--- config.mk ---
export PLATFORM = asap7
export DESIGN_NAME = flexsoc_chan_arb
export DESIGN_NICKNAME = d
export VERILOG_FILES = /design/src/rtl/flexsoc_chan_arb.sv
export SDC_FILE = /design/constraint.sdc
export NUM_CORES = 1
export LEC_CHECK = 0
export CAP_MARGIN = 20
export CORE_ASPECT_RATIO = 0.6
export CORE_MARGIN = 2
export CORE_UTILIZATION = 42
export CORNER = WC
export DETAILED_ROUTE_END_ITERATION = 16
export DONT_BUFFER_PORTS = 1
export GPL_TIMING_DRIVEN = 0
export MAX_ROUTING_LAYER = M5
export SYNTH_ARGS = -nofsm -noshare
export SYNTH_HDL_FRONTEND = slang
export SYNTH_SLANG_ARGS = --single-unit
--- constraint.sdc ---
# times in ps, capacitances in fF
create_clock -name clk_i -period 605 [get_ports clk_i]
set_clock_uncertainty 10 [all_clocks]
set_input_delay 121 -clock clk_i [delete_from_list [all_inputs] [get_ports clk_i]]
set_output_delay 121 -clock clk_i [all_outputs]
set_load 1 [all_outputs]
--- src/rtl/flexsoc_chan_arb.sv ---
// Two-client channel arbiter over one shared host byte-stream FIFO pair.
// RX frames are demuxed by header channel bit; TX frames are granted round-robin per frame.
module flexsoc_chan_arb #(
  parameter int unsigned DW     = 8,
  parameter int unsigned LENW   = 6,
  parameter int unsigned CH_BIT = 7
) (
  input  logic          clk_i,
  input  logic          rst_ni,

  output logic          com_rden_o,
  input  logic          com_rdempty_i,
  input  logic [DW-1:0] com_rddata_i,
  output logic          com_wren_o,
  input  logic          com_wrfull_i,
  output logic [DW-1:0] com_wrdata_o,

  input  logic          c1_rden_i,
  output logic          c1_rdempty_o,
  output logic [DW-1:0] c1_rddata_o,
  input  logic          c1_wrreq_i,
  input  logic          c1_wren_i,
  output logic          c1_wrfull_o,
  input  logic [DW-1:0] c1_wrdata_i,

  input  logic          c2_rden_i,
  output logic          c2_rdempty_o,
  output logic [DW-1:0] c2_rddata_o,
  input  logic          c2_wrreq_i,
  input  logic          c2_wren_i,
  output logic          c2_wrfull_o,
  input  logic [DW-1:0] c2_wrdata_i
);

  typedef logic [LENW:0]   rcnt_t;
  typedef logic [LENW-1:0] tcnt_t;

  typedef enum logic {RIdle, RRoute} rx_state_e;
  typedef enum logic [1:0] {TIdle, THdr, TData} tx_state_e;

  rx_state_e rx_state_q, rx_state_d;
  logic      ch_q, ch_d;
  rcnt_t     rcnt_q, rcnt_d;

  tx_state_e tx_state_q, tx_state_d;
  logic      g_q, g_d;
  logic      rr_q, rr_d;
  tcnt_t     tcnt_q, tcnt_d;

  logic          g_wren;
  logic [DW-1:0] g_wrdata;
  logic          unused_rddata;

  assign c1_rddata_o   = com_rddata_i;
  assign c2_rddata_o   = com_rddata_i;
  assign unused_rddata = ^com_rddata_i;

  always_comb begin
    rx_state_d   = rx_state_q;
    ch_d         = ch_q;
    rcnt_d       = rcnt_q;
    com_rden_o   = 1'b0;
    c1_rdempty_o = 1'b1;
    c2_rdempty_o = 1'b1;
    case (rx_state_q)
      RIdle: begin
        // Header is only peeked here; the selected client pops it itself.
        if (!com_rdempty_i) begin
          ch_d       = com_rddata_i[CH_BIT];
          rcnt_d     = rcnt_t'(com_rddata_i[LENW-1:0]) + rcnt_t'(1);
          rx_state_d = RRoute;
        end
      end
      RRoute: begin
        if (ch_q) begin
          c2_rdempty_o = com_rdempty_i;
          com_rden_o   = c2_rden_i & ~com_rdempty_i;
        end else begin
          c1_rdempty_o = com_rdempty_i;
          com_rden_o   = c1_rden_i & ~com_rdempty_i;
        end
        if (com_rden_o) begin
          rcnt_d = rcnt_q - rcnt_t'(1);
          if (rcnt_q == rcnt_t'(1)) rx_state_d = RIdle;
        end
      end
      default: rx_state_d = RIdle;
    endcase
  end

  assign g_wren   = g_q ? c2_wren_i : c1_wren_i;
  assign g_wrdata = g_q ? c2_wrdata_i : c1_wrdata_i;

  always_comb begin
    tx_state_d   = tx_state_q;
    g_d          = g_q;
    rr_d         = rr_q;
    tcnt_d       = tcnt_q;
    com_wren_o   = 1'b0;
    com_wrdata_o = '0;
    c1_wrfull_o  = 1'b1;
    c2_wrfull_o  = 1'b1;
    case (tx_state_q)
      TIdle: begin
        if (c1_wrreq_i || c2_wrreq_i) begin
          g_d        = (c1_wrreq_i && c2_wrreq_i) ? rr_q : c2_wrreq_i;
          tx_state_d = THdr;
        end
      end
      THdr, TData: begin
        if (g_q) c2_wrfull_o = com_wrfull_i;
        else     c1_wrfull_o = com_wrfull_i;
        com_wren_o   = g_wren & ~com_wrfull_i;
        com_wrdata_o = g_wrdata;
        if (com_wren_o) begin
          if (tx_state_q == THdr) begin
            tcnt_d = g_wrdata[LENW-1:0];
            if (g_wrdata[LENW-1:0] == '0) begin
              tx_state_d = TIdle;
              rr_d       = ~g_q;
            end else begin
              tx_state_d = TData;
            end
          end else begin
            tcnt_d = tcnt_q - tcnt_t'(1);
            if (tcnt_q == tcnt_t'(1)) begin
              tx_state_d = TIdle;
              rr_d       = ~g_q;
            end
          end
        end
      end
      default: tx_state_d = TIdle;
    endcase
  end

  always_ff @(posedge clk_i or negedge rst_ni) begin
    if (!rst_ni) begin
      rx_state_q <= RIdle;
      ch_q       <= 1'b0;
      rcnt_q     <= '0;
      tx_state_q <= TIdle;
      g_q        <= 1'b0;
      rr_q       <= 1'b0;
      tcnt_q     <= '0;
    end else begin
      rx_state_q <= rx_state_d;
      ch_q       <= ch_d;
      rcnt_q     <= rcnt_d;
      tx_state_q <= tx_state_d;
      g_q        <= g_d;
      rr_q       <= rr_d;
      tcnt_q     <= tcnt_d;
    end
  end

endmodule

After elaboration in Yosys (flattened, before gate mapping)
Cells that the tools add are included.
{ "op_classes": {"n_addsub": 3, "eq_ne": 10, "n_mux": 33, "bitwise_logic": 7, "reduce_logical": 12} }
{ "ops": {"columns": ["cell", "count"], "rows": [
  ["2-to-1 mux 1 bit", 20],
  ["2-to-1 mux 8 bit", 2],
  ["2-to-1 mux 7 bit", 2],
  ["case mux 7 bit (2 select lines)", 1],
  ["2-to-1 mux 2 bit", 5],
  ["AND reduction 2 bit", 4],
  ["adder 6 x 1 -> 7 bit (second input constant)", 1],
  ["equality test 7 x 1 -> 1 bit (second input constant)", 1],
  ["subtractor 7 x 1 -> 7 bit (second input constant)", 1],
  ["equality test 6 x 1 -> 1 bit (second input constant)", 1],
  ["zero test 6 bit", 1],
  ["2-to-1 mux 6 bit", 1],
  ["!= test 2 bit (second input constant)", 3],
  ["subtractor 6 x 1 -> 6 bit (second input constant)", 1],
  ["!= test 2 x 1 -> 1 bit (second input constant)", 2],
  ["inverter 1 bit", 4],
  ["case mux 2 bit (2 select lines)", 1],
  ["AND reduction 4 bit", 1],
  ["bitwise AND 1 bit", 3],
  ["!= test 3 bit (second input constant)", 1],
  ["AND reduction 3 bit", 1],
  ["equality test 2 x 1 -> 1 bit (second input constant)", 1],
  ["equality test 2 bit (second input constant)", 1],
  ["zero test 2 bit", 1],
  ["5 further kinds", 5]
]} }
{ "word_totals": {"reg_bits": 19, "inputBits": 34, "output_inout_bits": 30} }

Depth between registers and ports, before layout
Gate-level depths: netlist (run 1).
{ "logic_depth": {"ltp_word": 6, "depth_mapped": 7, "ltp_nobuf": 6} }

Least setup slack after synthesis (run 1)
Ideal clock, no wire load.
{ "synth_path": {"path_type": "reg2out", "from": "register tx_state_q[0]", "to": "output c1_wrfull_o", "arrival_ps": 330.6, "setup_slack_ps": 143.4, "path_stages_with_launch": 6, "cell_sequence": "DFFASRHQNx1 > INVx1 > AND2x2 > BUFx2 > NOR2x1 > OR3x1"} }
{ "synth_between": {"elab_chain_len": 3, "word_cells_on_any_way": 4} }
{ "synth_rtl": {"columns": ["item", "line_no", "source"], "rows": [
  ["start: declaration", "45", "tx_state_e tx_state_q, tx_state_d;"],
  ["start signal: assignment", "142", "tx_state_q <= TIdle;"],
  ["start signal: assignment", "150", "tx_state_q <= tx_state_d;"],
  ["equality test 2 x 1 -> 1 bit / equality test 2 bit (equally long branches)", "103", "case (tx_state_q)"],
  ["OR reduction 2 bit (*)", "103", null],
  ["2-to-1 mux 1 bit (*)", "103", null],
  ["end: declaration", "23", "output logic c1_wrfull_o,"]
]} }
Every way passes the cells marked *; elsewhere a longest branch is shown, timed or not.

Worst setup path in the final report (run 1)
{ "layout_path": {"from": "register tx_state_q[0]", "to": "output c2_wrfull_o"} }
{ "layout_between": {"elab_chain_len": 3, "word_cells_on_any_way": 4} }
{ "layout_rtl": {"columns": ["item", "line_no", "source"], "rows": [
  ["equality test 2 x 1 -> 1 bit / equality test 2 bit (equally long branches)", "103", null],
  ["OR reduction 2 bit (*)", "103", null],
  ["2-to-1 mux 1 bit (*)", "103", null],
  ["end: declaration", "31", "output logic c2_wrfull_o,"]
]} }
Marked as above.

==> run_results.csv, run 1 <==
group,metric,value,unit
sta,maxSlewHeadroom,69.11,%
clocking,worst_skew_pair.late_latency,66,ps
die,start_util,44.10,%
synth,ys_seq_area_share,29.63,%
drt,vias,1891,
power,p_sw,0.00008052,W
power,ir_drop,0.001922,V
die,io_pins,64,
critical_path,rrSetupSlack,155,ps
job,cap_viol_max_count,0,
die,rows,21,
clocking,clock-root-buffer,"BUFx2",
synth,synth_area,24.31,um2
synth,yosysTopAreaCell,"DFFASRHQNx1",
sta,setup_violations,0,
critical_path,worstPathRequired,474,ps
placement,io_buffers,0,
synth,synth.avg_cell_area,0.1203,um2
sta,finalCritPeriodShare,95.62,%
die,coreArea,55.11,um2
sta,max_freq,1.729,GHz
synth,synth.area.top_cells,"DFFASRHQNx1, AND2x2, AO21x1",
grt,grt_max_degree,11,
clocking,cts_tree,"built",
final_layout,final_layout_size_suffix_gt1_share,38.86,%
power,switching_share,42.19,%
clocking,path_clk_slew,48,ps
critical_path,worstSetupPathType,"reg2out",
run_status,status,"complete, no violations",
placement,place_hpwl,468.3,um
final_layout,fillers,327,
critical_path,crit_path_start_kind,"flip-flop",
placement,preCtsSetupSlack,110.9,ps
sta,tightest_slew,98.84,ps
critical_path,cp.arrival,447,ps
grt,grt_pass1_wl,856,um
power,pwr-share-clk,7.2,%
synth,yosysTopAreaCellShare,29.63,%
drt,drt_wl_total,566,um
drt,ant_nets,0,
power,power.internal,0.0001101,W
synth,ys_seq_elements,19,
clocking,clockBufferDepth,2,
synth,yosysWarnings,1,
synth,synth_ff_type,"DFFASRHQNx1",
placement,gp_congestion,0.6018,
clocking,htree_levels,1,
power,combPwrFrac,62.4,%
drt,drc,0,
clocking,cts.repair.resized,0,
power,p_per_area,7076,nW/um2
die,die_y,9.892,um
final_layout,antennaDiodeCount,0,
synth,async_reset_ff_share,100.0,%
drt,vias_per_cell,6.978,
die,die_area,136.7,um2
final_layout,layout.nets,264,
sta,fin_tns_setup,0,ps
drt,dr.pass1.iters,2,
worst_hold_path,hp-class,"in2async",
sta,finalHoldViolCount,0,
synth,synth_cell_type_count,33,
sta,period_minus_slack,578.5,ps
synth,synth_cells,202,
critical_path,cp_max_fo,10,
critical_path,end_kind,"output port",
placement,placed_cell_area,26.32,um2
synth,synth_commonest_cells,"AND2x2, BUFx2, AO21x1",
power,seqPwrFrac,30.5,%
drt,drt-wirelength-per-cell,2.089,um
synth,synthMostInstantiatedCell,"AND2x2",
final_layout,final_cell_area,26.97,um2
sta,rsz0062_at_grt,"false",
drt,drt_iter0_drc,27,
clocking,cts_buffers,3,
final_layout,synthToLayoutAreaGrowth,10.98,%
power,p_leak,259.8,nW
sta,setup_slack,26.53,ps
grt,grt_overflow,0,
grt,grt_pass1_vias,1683,
sta,drv_slew,0,
clocking,cts.sinks,19,
die,die_w,13.82,um
sta,whs,22.49,ps
clocking,postCtsSetupBuffers,0,
power,finalPower,0.0001909,W
grt,track_usage,6.277,%
==> critical path: stages (launching register included) <==
cell         delay (ps)
DFFASRHQNx1         123
INVx1                60
AND2x2               53
BUFx2                57
NOR2x1               33
OR3x1                54
==> state kept, by name (all words and copies together) (netlist names) <==
| signal | count |
|---|---|
| rcnt_q | 7 |
| tcnt_q | 6 |
| tx_state_q | 2 |
| ch_q | 1 |
| g_q | 1 |
| rr_q | 1 |
| rx_state_q | 1 |
==> cell usage in the layout (no fill, tap or decap), drive strengths merged <==
cell type / Yosys / final
BUF: 29 / 38
AND2: 29 / 29
AO21: 24 / 24
DFFASRHQN: 19 / 19
TIEHI: 1 / 19
INV: 17 / 17
AND3: 11 / 11
OR3: 9 / 9
OAI21: 7 / 7
NAND2: 7 / 7
OA21: 6 / 6
NOR2: 5 / 5
AOI21: 5 / 5
AO32: 5 / 5
AND4: 4 / 4
XNOR2: 4 / 4
OA211: 3 / 3
OAI22: 3 / 3
AO22: 3 / 3
NAND3: 3 / 3
XOR2: 2 / 2
OR4: 2 / 2
OR2: 1 / 1
OR5: 1 / 1
AO31: 1 / 1
AOI22: 1 / 1
==> what timing repair did <==
action	in CTS	in global routing
setup endpoints to repair	0	0
hold endpoints to repair	4	0
hold buffers	5	0
==> layer usage <==
metal / routed length (um) / GRT usage [%]
M2: 237 / 11.32
M3: 214 / 7.272
M4: 50 / 2.446
M5: 63 / 2.960
M6: 0 / -
M7: 0 / -
==> metrics by stage <==
stage | cells | utilization (%)
after CTS | 271 | 48.94
after global routing | 271 | 48.94
after global placement | 262 | 47.75
after detailed placement | 262 | 47.75
after floorplan | 220 | -
final | 271 | 48.94
==> power groups by stage <==
stage,Combinational (W),Sequential (W),Clock (W)
global placement,0.000118,0.0000591,0
floorplan,0.000108,0.0000564,0
CTS,0.000120,0.0000581,0.0000143
global route,0.000125,0.0000593,0.0000153
detailed placement,0.000119,0.0000590,0
finish,0.000119,0.0000581,0.0000137
==> area by class of cell <==
| cell class | count | area (um2) | share of cell area (%) |
|---|---|---|---|
| plain buffers | 29 | 2.216 | 8.216 |
| clock buffers | 4 | 0.2916 | 1.081 |
| inverters | 17 | 0.7873 | 2.919 |
| multi-input cells | 136 | 14.06 | 52.11 |
| flip-flops and latches | 19 | 7.203 | 26.70 |
| well taps | 42 | 1.225 | 4.541 |
| tie cells | 19 | 0.8311 | 3.081 |
| repair buffers | 5 | 0.3645 | 1.351 |
==> cells by family (layout without fill, tap and decap cells) <==
kind of cell,after synthesis,after routing,synth area share (%)
and+or+nand+nor,72,72,28.13
AOI/OAI and AO/OA,58,58,25.73
buffers and inverters,46,55,12.36
DFF,19,19,29.63
xor gates and xnor gates,6,6,3.959
other,1,19,0.1800
==> path summary, 6_finish.rpt <==
| kind | startpoint | to | cells after the start |
|---|---|---|---|
| worst max-delay path | tx_state_q[0] | c2_wrfull_o | 5 |
| worst max register to register | g_q | rr_q | 6 |
| min in group clk_i | com_rdempty_i | rx_state_q | 1 |
| max in group asynchronous | rst_ni | tx_state_q[0] | 1 |
| worst min register to register | tcnt_q[3] | tcnt_q[3] | 1 |
| worst min-delay path | rst_ni | rcnt_q[6] | 1 |
(Power assumes the default switching activity.)
==> run 2: changes to the inputs <==
==> constraint.sdc (replaced) <==
# times in ps, capacitances in fF
create_clock -name clk_i -period 710 [get_ports clk_i]
set_clock_uncertainty 10 [all_clocks]
set_input_delay 142 -clock clk_i [delete_from_list [all_inputs] [get_ports clk_i]]
set_output_delay 142 -clock clk_i [all_outputs]
set_load 1 [all_outputs]
==> run 2 against run 1 <==
Routed wire length is 3.0% lower. Power shrank 15%. Critical path depth is the same. Combinational power fell by 16%. Via count decreased by 1.6%. Clock-buffer cell count unchanged. Largest power group unchanged.
==> run_results.csv, run 2 (same netlist as run 1, synthesis figures left out) <==
group,metric,value,unit
power,p_leak,255.1,nW
die,rows,21,
clocking,cts.repair.resized,0,
clocking,clock-root-buffer,"BUFx2",
critical_path,cp_max_fo,10,
grt,grt_pass1_vias,1649,
sta,rsz0062_at_grt,"false",
clocking,path_clk_slew,49,ps
grt,track_usage,6.094,%
die,die_area,136.7,um2
final_layout,layout_common_cells,"BUFx2, AND2x2, AO21x1",
grt,grt_pass1_wl,834,um
final_layout,largest_reg_flops,7,
placement,io_buffers,0,
final_layout,antennaDiodeCount,0,
power,ir_drop,0.001581,V
clocking,postCtsSetupBuffers,0,
drt,drc,0,
critical_path,path_cells,"INVx1, AND2x2, BUFx2, NOR2x1, OR3x1",
final_layout,finalNonFillerCells,266,
drt,drt_iter0_drc,23,
clocking,cts_tree,"built",
power,pwr-share-clk,7.2,%
power,switching_share,42.01,%
placement,gp_congestion,0.6018,
sta,drv_slew,0,
die,die_w,13.82,um
final_layout,top_regs,"rcnt_q (7), tcnt_q (6), tx_state_q (2)",
drt,drt-wirelength-per-cell,2.064,um
critical_path,cp_top_family,"simple AND/OR/NAND/NOR gates",
clocking,worst_skew_pair.late_latency,67,ps
grt,grt_overflow,0,
sta,finalCritPeriodShare,84.28,%
critical_path,crit_path_start_kind,"flip-flop",
critical_path,cp.arrival,446,ps
drt,drt_wl_total,549,um
critical_path,crit_buf_inv,2,
sta,setup_violations,0,
placement,place_hpwl,468.3,um
clocking,clockBufferDepth,2,
clocking,cts.sinks,19,
final_layout,regMostFlops,"rcnt_q",
run_status,status,"complete, no violations",
sta,tightest_slew,98.84,ps
die,coreArea,55.11,um2
final_layout,fillers,324,
placement,dpl.cell_count,262,
clocking,cts_buffers,3,
power,seqPwrFrac,30.6,%
placement,preCtsSetupSlack,194.9,ps
drt,vias,1861,
drt,dr.pass1.iters,2,
clocking,htree_levels,1,
drt,ant_nets,0,
critical_path,worstPathRequired,558,ps
final_layout,mostFrequentLayoutCell,"BUFx2",
critical_path,slowest_stage,"DFFASRHQNx1",
sta,maxSlewHeadroom,69.11,%
power,p_sw,0.00006792,W
die,start_util,44.10,%
sta,fin_tns_setup,0,ps
job,cap_viol_max_count,0,
final_layout,synthToLayoutAreaGrowth,9.477,%
power,p_per_area,6076,nW/um2
sta,period_minus_slack,598.4,ps
critical_path,worstSetupPathType,"reg2out",
critical_path,end_kind,"output port",
sta,max_freq,1.671,GHz
drt,vias_per_cell,6.996,
clocking,cts_hold_buf,0,
final_layout,layout.nets,259,
die,io_pins,64,
sta,finalHoldViolCount,0,
worst_hold_path,hp-class,"in2async",
critical_path,slowest_delay,123,ps
grt,grt_max_degree,20,
final_layout,finalCoreUtilization,48.28,%
sta,setup_slack,111.6,ps
final_layout,final_layout_size_suffix_gt1_share,37.50,%
power,power.internal,0.00009351,W
die,die_y,9.892,um
power,finalPower,0.0001617,W
power,combPwrFrac,62.1,%
==> run 2: cell count changes in the layout (fill, tap and decap cells not counted), sizes merged <==
cell / change
BUF: -5
==> run 2: power groups by stage <==
stage	combinational, W	sequential, W	clock, W
3_5_place_dp	0.000101	0.0000503	0
6_report	0.000100	0.0000495	0.0000117
2_1_floorplan	0.0000916	0.0000481	0
4_1_cts	0.000101	0.0000495	0.0000122
3_3_place_gp	0.000101	0.0000504	0
5_1_grt	0.000106	0.0000505	0.0000131
==> run 2: worst reg2reg max path, stage delays in order (launching register included) <==
cell and delay, ps:
DFFASRHQNx1 128, BUFx6f 49, OR3x1 45, OA21x2 27, OR5x1 89, NAND3x1 35
AND3x2 46
==> run 2: worst paths after layout <==
| check | start | end | slack [ps] | cells past startpoint |
|---|---|---|---|---|
| worst min register to register | tcnt_q[3] | tcnt_q[3] | 76 | 1 |
| worst max-delay path | tx_state_q[0] | c2_wrfull_o | 112 | 5 |
| worst max register to register | g_q | rr_q | 260 | 6 |
| worst min-delay path | rst_ni | tcnt_q[1] | 22 | 0 |
| max in group asynchronous | rst_ni | rcnt_q[4] | 647 | 0 |
| min in group clk_i | com_rdempty_i | rx_state_q | 44 | 1 |
==> run 2: cell type report <==
cell class	count	area, um2	share of cell area (%)
Buffer	29	2.216	8.329
Clock buffer	4	0.2916	1.096
Inverter	17	0.7873	2.959
Multi-Input combinational cell	136	14.06	52.82
Sequential cell	19	7.203	27.07
Tap cell	42	1.225	4.603
Tie cell	19	0.8311	3.123
==> run 2: metal layers <==
metal | global-route usage (%) | routed length, um | up-vias | part of all wire (%)
M7 | - | 0 | - | 0
M6 | - | 0 | 0 | 0
M5 | 2.870 | 61 | 0 | 11
M4 | 2.588 | 53 | 55 | 9.7
M3 | 7.049 | 207 | 120 | 38
M2 | 10.82 | 226 | 987 | 41
M1 | - | - | 699 | -
==> run 2: metrics by stage <==
step,hold slack (ps),cell area [um2]
3_5_place_dp,77.63,26.32
2_1_floorplan,73.57,25.09
3_3_place_gp,78.03,26.32
5_1_grt,14.10,26.61
4_1_cts,20.03,26.61
6_report,21.97,26.61
